--- src/rtl/drop_scheduler.sv ---
// Fall-step and spawn scheduler for a three-column falling-letter game.
// A level-dependent prescaler produces ticks; a round-robin picker spawns letters into free columns.
module drop_scheduler #(
    parameter int unsigned TICK_BASE = 25000000,
    parameter int unsigned TICK_STEP = 1500000,
    parameter int unsigned TICK_MIN  = 5000000,
    parameter int unsigned SPAWN_GAP = 8
) (
    input  logic       clock,
    input  logic       reset_signal,
    input  logic       enable,
    input  logic [7:0] score,
    input  logic [2:0] correct,
    input  logic [2:0] game_over,
    output logic [2:0] step,
    output logic [2:0] spawn,
    output logic [2:0] active,
    output logic [3:0] level,
    output logic       halted,
    output logic [1:0] dbg_state
);

    typedef enum logic [1:0] {
        ST_IDLE = 2'd0,
        ST_RUN  = 2'd1,
        ST_HALT = 2'd2
    } state_t;

    localparam logic [31:0] BASE_P = 32'(TICK_BASE);
    localparam logic [31:0] STEP_P = 32'(TICK_STEP);
    localparam logic [31:0] MIN_P  = 32'(TICK_MIN);
    localparam logic [7:0]  GAP_P  = 8'(SPAWN_GAP);

    state_t      state_q, state_d;
    logic [31:0] presc_q, presc_d;
    logic [31:0] period_q, period_d;
    logic [7:0]  gap_q, gap_d;
    logic [1:0]  rr_q, rr_d;
    logic [2:0]  active_q, active_d;
    logic [3:0]  level_q, level_d;

    logic [31:0] dec;
    logic [31:0] period_calc;
    logic        run;
    logic        tick;
    logic        found;
    logic [1:0]  chosen;
    logic [1:0]  idx;
    logic [2:0]  idx_sum;
    logic        can_spawn;

    // Period for the current level, clamped so underflow cannot wrap to a huge value.
    always_comb begin
        dec = 32'(level_q) * STEP_P;
        if (dec >= BASE_P || (BASE_P - dec) < MIN_P) begin
            period_calc = MIN_P;
        end else begin
            period_calc = BASE_P - dec;
        end
    end

    // Round-robin search over inactive columns starting at rr.
    always_comb begin
        found   = 1'b0;
        chosen  = 2'd0;
        idx     = 2'd0;
        idx_sum = 3'd0;
        for (int k = 0; k < 3; k++) begin
            idx_sum = {1'b0, rr_q} + 3'(k);
            idx     = (idx_sum >= 3'd3) ? 2'(idx_sum - 3'd3) : idx_sum[1:0];
            if (!found && !active_q[idx]) begin
                found  = 1'b1;
                chosen = idx;
            end
        end
    end

    always_comb begin
        run       = (state_q == ST_RUN);
        tick      = run && (presc_q == period_q - 32'd1);
        can_spawn = run && (gap_q == GAP_P) && found;
        step      = tick ? active_q : 3'b000;
        spawn     = can_spawn ? (3'b001 << chosen) : 3'b000;
    end

    always_comb begin
        state_d  = state_q;
        presc_d  = presc_q;
        period_d = period_q;
        gap_d    = gap_q;
        rr_d     = rr_q;
        active_d = active_q;
        level_d  = score[7:4];

        case (state_q)
            ST_IDLE: begin
                if (enable) begin
                    state_d = ST_RUN;
                end
            end
            ST_RUN: begin
                if (|game_over) begin
                    state_d = ST_HALT;
                end else if (!enable) begin
                    state_d = ST_IDLE;
                end
            end
            ST_HALT: begin
                state_d = ST_HALT;
            end
            default: begin
                state_d = ST_IDLE;
            end
        endcase

        if (state_q == ST_RUN) begin
            presc_d = tick ? 32'd0 : presc_q + 32'd1;
        end else if (state_q == ST_HALT) begin
            presc_d = 32'd0;
        end

        // The next period is only picked up at a wrap so a running period is never cut short.
        if (tick) begin
            period_d = period_calc;
            if (gap_q != GAP_P) begin
                gap_d = gap_q + 8'd1;
            end
        end

        if (can_spawn) begin
            gap_d = 8'd0;
            rr_d  = (chosen == 2'd2) ? 2'd0 : chosen + 2'd1;
        end

        if (state_q != ST_HALT) begin
            active_d = (active_q & ~correct) | spawn;
        end
    end

    always_ff @(posedge clock or posedge reset_signal) begin
        if (reset_signal) begin
            state_q  <= ST_IDLE;
            presc_q  <= 32'd0;
            period_q <= BASE_P;
            gap_q    <= GAP_P;
            rr_q     <= 2'd0;
            active_q <= 3'b000;
            level_q  <= 4'd0;
        end else begin
            state_q  <= state_d;
            presc_q  <= presc_d;
            period_q <= period_d;
            gap_q    <= gap_d;
            rr_q     <= rr_d;
            active_q <= active_d;
            level_q  <= level_d;
        end
    end

    assign active    = active_q;
    assign level     = level_q;
    assign halted    = (state_q == ST_HALT);
    assign dbg_state = state_q;

endmodule

--- config.mk ---
export PLATFORM = ihp-sg13g2
export DESIGN_NAME = drop_scheduler
export DESIGN_NICKNAME = d
export VERILOG_FILES = /design/src/rtl/drop_scheduler.sv
export SDC_FILE = /design/constraint.sdc
export NUM_CORES = 1
export LEC_CHECK = 0
export ABC_AREA = 1
export BUFFER_PORTS_ARGS = -buffer_cell sg13g2_buf_2
export CAP_MARGIN = 20
export CORE_MARGIN = 22
export CORE_UTILIZATION = 29
export CTS_CLUSTER_SIZE = 6
export DETAILED_ROUTE_END_ITERATION = 12
export PLACE_DENSITY = 0.5
export SYNTH_ARGS = -nofsm -noshare
export SYNTH_HDL_FRONTEND = slang
export SYNTH_SLANG_ARGS = --single-unit
--- constraint.sdc ---
create_clock -name clock -period 3.96 [get_ports clock]
set_input_delay 0.792 -clock clock [delete_from_list [all_inputs] [get_ports clock]]
set_output_delay 0.792 -clock clock [all_outputs]
set_load 0.05 [all_outputs]
---- After elaboration in Yosys (flattened, before gate mapping) ----
Index checks and enable logic that the tools add are counted.
storage, ports and cells
  flip-flop bits (word level) ............. 83
  output and inout port bits .............. 16
  input port bits ......................... 17
  logic and storage cells ................. 84
operators by class
  bitwise gates (word level) .............. 3
  $lt $le $gt $ge ......................... 8
  $add $sub $neg .......................... 10
  $mul .................................... 1
  equality and inequality tests ........... 9
  mux-type cells .......................... 29
  reductions and logical operators ........ 16
  shift-type cells ........................ 1
operators with widths
  cell                      count
  $mux W32                  4
  $add A32 B1 Y32 const B   1
  $eq A32 B32 Y1            1
  $lt A32 B23 Y1 const B    1
  $sub A32 B1 Y32 const B   1
  $sub A25 B25 Y26 const A  1
  $ge A25 B25 Y1 const B    1
  $mux W8                   3
  $mul A4 B16 Y20 const B   1
  $mux W2                   10
  $lt A2 B3 Y1 const B      3
  $add A8 B1 Y8 const B     1
  $eq A8 B4 Y1 const B      1
  $ne A8 B4 Y1 const B      1
  $bmux W1 S2               3
  $ge A3 B2 Y1 const B      2
  $mux W1                   6
  $mux W3                   2
  $pmux W2 S3               1
  $reduce_bool A2 Y1        3
  $sub A2 B2 Y2 const B     3
  $logic_and A1 B1 Y1       5
  $eq A2 B2 Y1 const B      2
  $ne A2 B2 Y1 const B      2
  other kinds (15)          18

---- Depth between registers and ports, before layout ----
Gate-level depths: netlist of the first run.
  word-level depth ........................ 14
  mapped depth ............................ 22
  mapped depth without buffers ............ 20

---- Worst setup path after synthesis of the first run ----
Ideal clock, no wire load.
  path type ............................... register -> output
  from .................................... reg period_q[5]
  to ...................................... out step[0]
  cell stages (with the launch flop) ...... 17
  buffers on the path ..................... 1
  slack ................................... 0.967 ns
  data arrival time ....................... 2.201 ns
  cell sequence ........................... dfrbpq_1 > nor3_2 > nand4_1 > buf_4 > nor3_2 > nand4_1 > nor3_2 > nand4_1 > nor2_2 > nand2_2 > nand2_2 > nor2_1 > nor3_1 > nand2_1 > nor3_2 > inv_1 > nor2_1
on the way
  cells in the longest elaborated chain, start to end .. 4
ends and longest elaborated chain
  element                   RTL line  text
  start: declaration        36        logic [31:0] period_q, period_d;
  start signal: assignment  152       period_q <= period_d;
  $sub A32 B1 Y32           80        tick = run && (presc_q == period_q - 32'd1);
  $eq A32 B32 Y1            80
  $logic_and A1 B1 Y1       80
  $mux W3                   82        step = tick ? active_q : 3'b000;
  end: declaration          15        output logic [2:0] step,
Every way passes these cells.

---- Worst setup path in the final report of the first run ----
  from .................................... reg period_q[5]
  to ...................................... out step[1]
The elaborated chain is that of the path after synthesis.

==> qor.csv, run 1 <==
stage,metric,value,unit
critical_path,reg2reg start,period_q[5],
clock_tree,Clock Tree Buf Depth,2,
global_routing,GR Util All Layers,4.52,%
route,Max Used Layer,Metal4,
final_layout,Multi-input gate area,0.00461,mm²
route,wire length on Metal4,72,µm
die,Die Area,0.0478,mm²
status,failing checks,max-fanout violations,
die,total core area,0.0303,mm²
global_routing,first-pass GRT wire length,25.4,mm
clock_tree,clk sinks,71,
timing,max-fanout violation count,1,
timing,max frequency,0.280,GHz
global_routing,initial antenna violation count,0,
critical_path,"critical path fanouts, max",6,
power_and_ir_drop,Leak,1310,nW
global_routing,GRT Residual Overflow,0,
yosys,post-synthesis simple-gate area fraction,35.1,%
critical_path,Crit path top cell by count,nor3_2,
final_layout,Nets,759,
clock_tree,CTS tree,built,
yosys,Yosys warnings,1,
yosys,syn_area_per_cell,12.7,µm²
global_routing,largest net degree at the start of global routing,17,
route,Via density,5.63,
route,final WL,15.4,mm
yosys,area share of xor/xnor cells in the synthesized design,6.40,%
die,die height,219,µm
route,via count,4216,
route,post-route ant nets,0,
route,wire per inst,20.5,µm
timing,final setup violation count,0,
timing,Tightest Pin Transition,0.288,ns
min_path,Hold WC Path Type,register to register,
critical_path,R2R cell count,18,
critical_path,critical path class,register to output pin,
power_and_ir_drop,Cell Pwr Density,192,mW/mm²
yosys,synthesized area,0.00884,mm²
status,status,"finished, violations left",
yosys,proportion of synthesized chip area in sequential cells,39.3,%
yosys,"area leader, netlist",dfrbpq_1,
final_layout,Layout area overhead,10.7,%
critical_path,"Req. time, crit path",3.17,ns
yosys,Synth top area share,39.3,%
placement,Placed Instance Area,0.00898,mm²
timing,fin crit share,90.3,%
clock_tree,post-CTS sizing,0,
route,DRC,0,
yosys,mux contribution to synthesized area,0,%
critical_path,CP max-delay cell,dfrbpq_1,
route,DR WL Metal3,7.10,mm
yosys,Cells after Synth,694,
critical_path,Critical path destination,step[1],
timing,Final Max Slew Viols,0,
final_layout,Ant. Diodes,0,
power_and_ir_drop,overall power,0.00188,W
final_layout,post-layout util,32.3,%
final_layout,Filler Cells Inserted,2085,
timing,Final TNS setup,0,ns
critical_path,flop2flop setup slack,1.17,ns
critical_path,crit path from,period_q[5],
timing,worst hold margin,0.279,ns
global_routing,vias in the first global route,4469,
die,Die Wd,219,µm
critical_path,crit-path cells,nor3_2 > nand4_1 > nor3_2 > nand4_1 > nor3_2 > nand3_1 > nor2_1 > nand2_1 > nand2b_1 > a21oi_1 > nor3_1 > nand2_1 > nor3_2 > inv_1 > nor2_1 > buf_2,
critical_path,critical path arrival,2.78,ns
placement,Placer Congestion,0.483,
final_layout,design area,0.00979,mm²
final_layout,share of cells above drive strength 1,9.75,%
clock_tree,TritonCTS Buffers,17,
power_and_ir_drop,Max VDD drop,3080,µV
placement,HPWL after detailed placement,12.2,mm
critical_path,CP startpoint kind,register,
timing,relative slew slack,88.5,%
route,WL Metal2,8.18,mm
critical_path,Critical R2R Capture,period_q[5],
yosys,"flops & latches, synth",71,
route,Pre-antenna DRT Iters,4,
critical_path,crit end category,output pin,
clock_tree,H-Tree Depth,4,
timing,"Min Clock Period, post-route",3.58,ns
timing,final hold vios,0,
yosys,complex-gate fraction of the synthesized area,10.6,%
yosys,syn_nets,711,
die,tapcell count,0,
clock_tree,Clock Pin Slew Worst Setup and Hold Paths,0.03,ns
clock_tree,CTS root buffer,buf_8,
yosys,synth top area cells,"dfrbpq_1, nand2_1, nand3_1",
yosys,post-synth cell types,30,
run,max-cap viol count,0,
die,Starting Density,29.2,%
die,I/O pin total,33,
placement,# port buffers,28,
final_layout,Storage cell area,0.00348,mm²
critical_path,Slowest Stage Delay on Critical Path,0.23,ns
clock_tree,Worst-Skew Late Latency,0.30,ns
route,drt initial violations,156,
timing,clock skew,0.00770,ns
yosys,main combinational cell family by area after synthesis,simple AND/OR/NAND/NOR gates,
die,# rows,46,
-- power by group --
part | switching (W) | internal (W)
Sequential | 0.00000197 | 0.000965
Combinational | 0.0000289 | 0.0000124
Clock | 0.000261 | 0.000611
Total | 0.000291 | 0.00159
-- metrics by stage --
step / setup WS [ns] / instances
3_3_place_gp: 0.549 / 721
2_1_floorplan: 0.967 / 694
3_5_place_dp: 0.485 / 721
5_1_grt: -0.00605 / 749
6_report: 0.384 / 749
4_1_cts: 0.167 / 747
-- worst max-delay path, delay by kind of cell (launching register included) --
| kind | cells | cell delay [ns] |
|---|---|---|
| buf+inv | 2 | 0.26 |
| flops | 1 | 0.23 |
| compound gates | 1 | 0.08 |
| simple gates | 13 | 1.92 |
-- per-layer routing --
layer   global-route usage, %  vias to the layer above
Metal1                      -                     2390
Metal2                   10.5                     1810
Metal3                   7.86                       16
Metal4                      0                        0
Metal5                      0                        -
-- kinds of logic after synthesis --
group,after synthesis
AO/OA/AOI/OAI,102
XOR/XNOR,39
buffers and inverters,108
flip-flops,71
AND/OR/NAND/NOR,374
-- layout make-up --
class | instances | share of cell area, %
multi-input cells | 515 | 47.1
clock inverters | 9 | 0.500
repair buffers | 58 | 4.82
clock buffers | 17 | 7.66
inverters | 79 | 4.41
flip-flops and latches | 71 | 35.5
-- placed cells by master, fill, tap and decap left out, types with 28 or more instances in the layout --
master,synthesis,layout
nand3_1,69,69
dfrbpq_1,71,71
inv_1,78,87
nor2_1,57,57
a21oi_1,30,30
o21ai_1,67,67
nand2_1,163,163
buf_2,1,28
xnor2_1,36,36
buf_1,19,30
-- sequential cells by signal, indices dropped and copies added (netlist names) --
name	flops
dbg_state	2
rr_q	2
presc_q	32
gap_q	8
period_q	20
level	4
active	3
-- Yosys cell counts (all sizes together) --
cell type,n
nand4,9
nor4,2
xor2,3
dfrbpq,71
nand3b,1
nand2,175
or2,3
a22oi,3
a21o,1
nor2b,18
nand3,69
nor2,64
a21oi,30
and3,1
nor3,18
xnor2,36
a221oi,1
o21ai,67
nand2b,12
and2,2
buf,29
inv,79
-- how the worst min path moves through the flow --
stage | start | to | slack [ns] | cells after the start
floorplan | presc_q[4] | presc_q[4] | 0.26 | 1
global placement | presc_q[4] | presc_q[4] | 0.27 | 1
detailed placement | presc_q[4] | presc_q[4] | 0.28 | 1
CTS | presc_q[4] | presc_q[4] | 0.29 | 1
global route | presc_q[4] | presc_q[4] | 0.29 | 1
finish | presc_q[4] | presc_q[4] | 0.28 | 1
-- what timing repair did --
action,CTS,global route
hold buffers,0,0
setup buffers,0,2
setup endpoints to repair,0,3
No activity file was read; power rests on OpenSTA's default activity.
==> run 2, diff against run 1 <==
--- a/config.mk
+++ b/config.mk
@@ -8,11 +8,13 @@
 export ABC_AREA = 1
 export BUFFER_PORTS_ARGS = -buffer_cell sg13g2_buf_2
 export CAP_MARGIN = 20
+export CORE_ASPECT_RATIO = 1.4
 export CORE_MARGIN = 22
 export CORE_UTILIZATION = 29
 export CTS_CLUSTER_SIZE = 6
 export DETAILED_ROUTE_END_ITERATION = 12
 export PLACE_DENSITY = 0.5
+export REMOVE_ABC_BUFFERS = 1
 export SYNTH_ARGS = -nofsm -noshare
 export SYNTH_HDL_FRONTEND = slang
 export SYNTH_SLANG_ARGS = --single-unit
==> run 2 against run 1 <==
The flow still finishes with violations (max-fanout violations). Critical path depth rose by 1. Utilization rose by 0.21 points. Global-route usage rose by 0.37 points. Worst hold slack improved by 0.0051 ns. Clock-buffer cell count did not move. Non-clock buffer count fell by 2. Register-to-register slack got worse by 0.03 ns. Worst setup slack improved by 0.033 ns. Clock power fell by 0.5%. Fmax rose by 0.92%. First-iteration DRC count rose by 22%. Critical path type unchanged. Critical endpoint unchanged. Largest power group unchanged.
==> qor.csv, run 2 (synthesis results as in run 1) <==
stage,metric,value,unit,change
placement,# port buffers,28,,unchanged
timing,Tightest Pin Transition,0.310,ns,+0.0211 ns
global_routing,vias in the first global route,4270,,-4.5%
critical_path,CP max-delay cell,nand4_1,,
final_layout,most flop-heavy register,presc_q,,
status,status,"finished, violations left",,
clock_tree,Clock Pin Slew Worst Setup and Hold Paths,0.03,ns,about the same
clock_tree,CTS root buffer,buf_8,,
clock_tree,Worst-Skew Late Latency,0.30,ns,about the same
timing,RSZ-0062 raised after global routing,no,,
global_routing,GR Util All Layers,4.89,%,+0.37 points
clock_tree,CTS tree,built,,
timing,Final Max Slew Viols,0,,unchanged
power_and_ir_drop,Cell Pwr Density,192,mW/mm²,-0.11%
critical_path,Slowest Stage Delay on Critical Path,0.27,ns,+0.04 ns
final_layout,"commonest non-fill, non-tap cell in the layout",nand2_1,,
die,Die Area,0.0480,mm²,+0.45%
global_routing,GRT Residual Overflow,0,,unchanged
critical_path,"critical path fanouts, max",5,,-1
final_layout,post-layout util,32.5,%,+0.21 points
route,Pre-antenna DRT Iters,4,,unchanged
final_layout,max reg flops,32,,unchanged
power_and_ir_drop,P_int,0.00159,W,about the same
placement,HPWL after detailed placement,13.3,mm,+9.4%
clock_tree,TritonCTS Buffers,17,,unchanged
route,via count,4403,,+4.4%
placement,Placer Congestion,0.509,,+5.5%
critical_path,Crit path top cell by count,nor3_2,,
clock_tree,H-Tree Depth,4,,unchanged
final_layout,Filler Cells Inserted,2070,,-0.72%
die,die height,251,µm,+15%
status,failing checks,max-fanout violations,,
die,I/O pin total,33,,unchanged
route,final WL,16.7,mm,+9.0%
run,max-cap viol count,0,,unchanged
final_layout,Storage cell area,0.00348,mm²,unchanged
critical_path,critical path arrival,2.75,ns,-0.03 ns
die,Die Wd,192,µm,-12%
power_and_ir_drop,Leak,1300,nW,-1.1%
final_layout,share of cells above drive strength 1,9.91,%,+0.16 points
timing,max-fanout violation count,1,,unchanged
die,# rows,54,,+17%
final_layout,Regs by FF count,"presc_q x32, period_q x20, gap_q x8",,
power_and_ir_drop,Combinational Power Share,2.2,%,about the same
final_layout,Layout area overhead,10.6,%,about the same
clock_tree,Post-CTS Hold Buffers,0,,unchanged
power_and_ir_drop,Max VDD drop,3540,µV,+15%
route,DR WL Metal3,6.23,mm,-12%
route,wire length on Metal4,637,µm,+780%
final_layout,most frequent cells in the layout,"nand2_1, inv_1, dfrbpq_1",,
critical_path,critical path class,register to output pin,,
critical_path,crit-path cells,nor3_2 > nand4_1 > nor3_2 > nand4_1 > nor3_2 > nand4_1 > buf_4 > nor2_2 > nand2_2 > nand2_2 > nor2_1 > nor3_1 > nand2_1 > nor3_2 > inv_1 > nor2_1 > buf_2,,
critical_path,CP startpoint kind,register,,
final_layout,Ant. Diodes,0,,unchanged
die,tapcell count,0,,unchanged
timing,worst hold margin,0.284,ns,+0.00512 ns
power_and_ir_drop,clock network power share,46.3,%,about the same
timing,Final TNS setup,0,ns,unchanged
global_routing,initial antenna violation count,0,,unchanged
timing,fin crit share,89.5,%,-0.83 points
route,drt initial violations,190,,+22%
timing,final hold vios,0,,unchanged
clock_tree,Post-CTS Setup Inserts,0,,unchanged
power_and_ir_drop,Reg power frac,51.6,%,+0.2 points
critical_path,"Req. time, crit path",3.17,ns,about the same
route,Via density,5.89,,+4.7%
route,wire per inst,22.4,µm,+9.3%
final_layout,Multi-input gate area,0.00461,mm²,unchanged
critical_path,Crit path max-delay family,simple AND/OR/NAND/NOR gates,,
route,post-route ant nets,0,,unchanged
route,DRC,0,,unchanged
die,total core area,0.0301,mm²,-0.72%
timing,"Min Clock Period, post-route",3.54,ns,-0.0327 ns
critical_path,reg2reg start,period_q[5],,
power_and_ir_drop,Switching Power,0.000288,W,-1.0%
final_layout,Nets,757,,-0.26%
clock_tree,clk sinks,71,,unchanged
min_path,Hold WC Path Type,register to register,,
timing,max frequency,0.282,GHz,+0.92%
critical_path,Buf/Inv on CP,3,,+1
timing,final setup violation count,0,,unchanged
global_routing,largest net degree at the start of global routing,17,,unchanged
critical_path,crit path from,period_q[5],,
timing,relative slew slack,87.7,%,-0.84 points
timing,clock skew,0.0104,ns,+0.00270 ns
clock_tree,Clock Tree Buf Depth,2,,unchanged
min_path,hold path start,presc_q[4],,
clock_tree,post-CTS sizing,0,,unchanged
route,WL Metal2,9.83,mm,+20%
global_routing,first-pass GRT wire length,26.6,mm,+4.5%
critical_path,flop2flop setup slack,1.14,ns,-0.03 ns
power_and_ir_drop,Sw Ratio,15.4,%,-0.13 points
critical_path,crit end category,output pin,,
die,Starting Density,29.4,%,+0.21 points
## run 2: cell count changes in the layout (fill, tap and decap cells not counted), sizes merged
cell,previous run,this run
buf,75,73
## run 2: area by class of cell
| type | instances | area share [%] |
|---|---|---|
| multi-input cells | 515 | 47.1 |
| clock inverters | 9 | 0.501 |
| repair buffers | 56 | 4.75 |
| clock buffers | 17 | 7.66 |
| inverters | 79 | 4.41 |
| flip-flops and latches | 71 | 35.6 |
## run 2: final timing paths
check / endpoint / depth (start not counted)
max: step[1] / 17
min: presc_q[4] / 1
max reg2reg: period_q[5] / 19
min reg2reg: presc_q[4] / 1
max in group asynchronous: presc_q[14] / 5
min in group asynchronous: gap_q[6] / 2
## run 2: stage by stage
step           area [µm²]  setup WS, ns  instances  power, W
2_1_floorplan        8520         0.875        665   0.00100
3_3_place_gp         8960         0.563        719   0.00102
3_5_place_dp         8960         0.537        719   0.00102
4_1_cts              9760         0.209        745   0.00190
5_1_grt              9780        0.0576        747   0.00193
6_report             9780         0.417        747   0.00188
## run 2: power by group through the flow
stage,registers (W),logic [W],clock network (W)
CTS,0.000968,0.0000419,0.000888
global placement,0.000976,0.0000420,0
global route,0.000968,0.0000459,0.000918
detailed placement,0.000976,0.0000418,0
floorplan,0.000981,0.0000219,0
finish,0.000968,0.0000411,0.000868
## run 2: metal layers
layer / global-route usage, % / part of all wire, %
Metal5: 0 / 0.23
Metal4: 0.0845 / 3.8
Metal3: 6.33 / 37
Metal2: 14.1 / 59
==> run 3, diff against run 2 <==
--- a/config.mk
+++ b/config.mk
@@ -5,7 +5,6 @@
 export SDC_FILE = /design/constraint.sdc
 export NUM_CORES = 1
 export LEC_CHECK = 0
-export ABC_AREA = 1
 export BUFFER_PORTS_ARGS = -buffer_cell sg13g2_buf_2
 export CAP_MARGIN = 20
 export CORE_ASPECT_RATIO = 1.4
@@ -13,6 +12,7 @@
 export CORE_UTILIZATION = 29
 export CTS_CLUSTER_SIZE = 6
 export DETAILED_ROUTE_END_ITERATION = 12
+export HOLD_SLACK_MARGIN = 0.15
 export PLACE_DENSITY = 0.5
 export REMOVE_ABC_BUFFERS = 1
 export SYNTH_ARGS = -nofsm -noshare
==> run 3 against run 2 <==
The flow still finishes with violations (max-fanout violations). Clock skew shrank 0.0068 ns. Global-route usage is 0.33 points higher. Total power up 17%. Sequential cell count is the same. Critical path type unchanged. Largest power group unchanged.
==> qor.csv, run 3 <==
stage,metric,value,unit,change
status,status,"finished, violations left",,
status,failing checks,max-fanout violations,,
final_layout,"commonest non-fill, non-tap cell in the layout",dfrbpq_1,,
timing,max frequency,0.330,GHz,+17%
route,Max Used Layer,Metal4,,
critical_path,Crit path top cell by count,nor4_1,,
placement,HPWL after detailed placement,14.0,mm,+4.7%
critical_path,critical path arrival,2.24,ns,-0.51 ns
final_layout,Storage cell area,0.00348,mm²,unchanged
placement,Placer Congestion,0.495,,-2.8%
route,DR WL Metal3,7.17,mm,+15%
yosys,Yosys warnings,1,,unchanged
yosys,synthesized area,0.00877,mm²,-0.78%
route,wire per inst,26.3,µm,+17%
die,# rows,54,,unchanged
clock_tree,Post-CTS Setup Inserts,0,,unchanged
die,tapcell count,0,,unchanged
critical_path,Slowest Stage Delay on Critical Path,0.30,ns,+0.03 ns
final_layout,Ant. Diodes,0,,unchanged
timing,clock skew,0.00356,ns,-0.00684 ns
critical_path,CP max-delay cell,nor4_1,,
min_path,hold path start,gap_q[7],,
yosys,Synth Flop Type,dfrbpq_1,,
yosys,Cells after Synth,626,,-9.8%
timing,"Min Clock Period, post-route",3.03,ns,-0.511 ns
global_routing,initial antenna violation count,0,,unchanged
timing,fin crit share,76.6,%,-13 points
clock_tree,CTS tree,built,,
placement,# port buffers,28,,unchanged
timing,RSZ-0062 raised after global routing,no,,
critical_path,CP startpoint kind,register,,
die,die height,250,µm,-0.32%
final_layout,max reg flops,32,,unchanged
clock_tree,TritonCTS Buffers,17,,unchanged
critical_path,"Req. time, crit path",3.17,ns,about the same
final_layout,most flop-heavy register,presc_q,,
yosys,"area leader, netlist",dfrbpq_1,,
placement,Placed Instance Area,0.00900,mm²,+0.45%
timing,Final Max Slew Viols,0,,unchanged
yosys,Synth top area share,39.7,%,+0.31 points
final_layout,design area,0.00980,mm²,+0.19%
critical_path,Buf/Inv on CP,1,,-2
critical_path,"critical path fanouts, max",7,,+2
clock_tree,Worst-Skew Late Latency,0.30,ns,about the same
route,WL Metal2,9.86,mm,+0.25%
critical_path,Crit path max-delay family,simple AND/OR/NAND/NOR gates,,
yosys,proportion of synthesized chip area in sequential cells,39.7,%,+0.31 points
power_and_ir_drop,Cell Pwr Density,225,mW/mm²,+17%
route,drt initial violations,277,,+46%
clock_tree,Clock Tree Buf Depth,2,,unchanged
critical_path,crit-path cells,nor2b_2 > nand2_1 > nor4_1 > mux2_1 > nand3b_1 > nor4_1 > and4_1 > and2_1 > buf_2,,
yosys,post-synth cell types,34,,+13%
die,Die Wd,191,µm,-0.30%
die,total core area,0.0300,mm²,-0.33%
final_layout,Regs by FF count,"presc_q x32, period_q x20, gap_q x8",,
power_and_ir_drop,Max VDD drop,5250,µV,+48%
timing,max-fanout violation count,1,,unchanged
power_and_ir_drop,Leak,1300,nW,+0.26%
die,Starting Density,29.3,%,-0.13 points
critical_path,critical path class,register to output pin,,
yosys,most common cell in the synthesized netlist,dfrbpq_1,,
yosys,"flops & latches, synth",71,,unchanged
route,Pre-antenna DRT Iters,4,,unchanged
route,final WL,18.0,mm,+7.6%
route,post-route ant nets,0,,unchanged
die,I/O pin total,33,,unchanged
final_layout,Filler Cells Inserted,2022,,-2.3%
final_layout,Multi-input gate area,0.00470,mm²,+2.0%
global_routing,first-pass GRT wire length,28.5,mm,+7.2%
min_path,Hold WC Path Type,register to register,,
power_and_ir_drop,overall power,0.00221,W,+17%
route,DRC,0,,unchanged
timing,final setup violation count,0,,unchanged
clock_tree,Post-CTS Hold Buffers,0,,unchanged
clock_tree,H-Tree Depth,4,,unchanged
final_layout,Nets,695,,-8.2%
timing,Tightest Pin Transition,0.435,ns,+0.126 ns
global_routing,vias in the first global route,4445,,+4.1%
route,via count,4674,,+6.2%
final_layout,most frequent cells in the layout,"dfrbpq_1, nand2_1, o21ai_1",,
run,max-cap viol count,0,,unchanged
clock_tree,post-CTS sizing,0,,unchanged
critical_path,crit end category,output pin,,
global_routing,GR Util All Layers,5.21,%,+0.33 points
global_routing,largest net degree at the start of global routing,17,,unchanged
clock_tree,clk sinks,71,,unchanged
yosys,Post-synth top cells,"dfrbpq_1, nand2_1, o21ai_1, buf_1, a21oi_1",,
yosys,synth top area cells,"dfrbpq_1, o21ai_1, nand2_1",,
yosys,syn_area_per_cell,14.0,µm²,+10%
timing,relative slew slack,82.6,%,-5.0 points
route,wire length on Metal4,969,µm,+52%
final_layout,Layout area overhead,11.7,%,
final_layout,share of cells above drive strength 1,8.03,%,-1.9 points
clock_tree,CTS root buffer,buf_8,,
timing,worst hold margin,0.277,ns,-0.00751 ns
critical_path,reg2reg start,period_q[6],,
die,Die Area,0.0477,mm²,-0.62%
clock_tree,Clock Pin Slew Worst Setup and Hold Paths,0.03,ns,about the same
global_routing,GRT Residual Overflow,0,,unchanged
critical_path,crit path from,period_q[6],,
route,Via density,6.82,,+16%
timing,final hold vios,0,,unchanged
[run 3: final cells by class]
class	count	share of cell area (%)
clock buffers	17	7.65
flip-flops and latches	71	35.5
multi-input cells	474	48.0
repair buffers	82	6.59
inverters	32	1.78
clock inverters	9	0.500
[run 3: worst register-to-register path: cells and delay by family, from the launching register on]
family                 cells  stage delay (ns)
AO/OA/AOI/OAI              2             0.20
AND/OR/NAND/NOR            6             1.12
flip-flops                 1             0.22
buffers and inverters      4             0.75
[run 3: layer usage]
metal,global-route usage (%),vias to the layer above
Metal1,-,2365
Metal2,14.2,2145
Metal3,7.21,164
Metal4,0.339,0
Metal5,0,-
[run 3: per-stage QoR]
step / worst slack (ns) / util, % / instances / TNS, ns
floorplan: -0.979 / - / 577 / -0.979
global placement: 1.25 / 30.0 / 659 / 0
detailed placement: 1.21 / 30.0 / 659 / 0
CTS: 0.883 / 32.7 / 685 / 0
global route: 0.705 / 32.7 / 685 / 0
finish: 0.928 / 32.7 / 685 / 0
[run 3: cell families after synthesis]
kind of cell,count (synthesis),synth area share (%)
simple gates,310,33.1
compound gates,130,14.5
buf+inv,81,6.74
flops,71,39.7
xor+xnor,23,3.81
mux,11,2.28
[run 3: final timing paths]
kind	endpoint	slack, ns	cells after the start
min	gap_q[7]	0.28	1
max	step[1]	0.93	9
max reg2reg	period_q[8]	1.54	12
min reg2reg	gap_q[7]	0.28	1
min in group asynchronous	gap_q[1]	0.82	2
max in group asynchronous	period_q[24]	2.36	5
[run 3: where the power goes]
part           total (W)  internal, W  switching [W]
Clock           0.000864     0.000610       0.000253
Sequential       0.00105      0.00102      0.0000248
Combinational   0.000294    0.0000787       0.000215
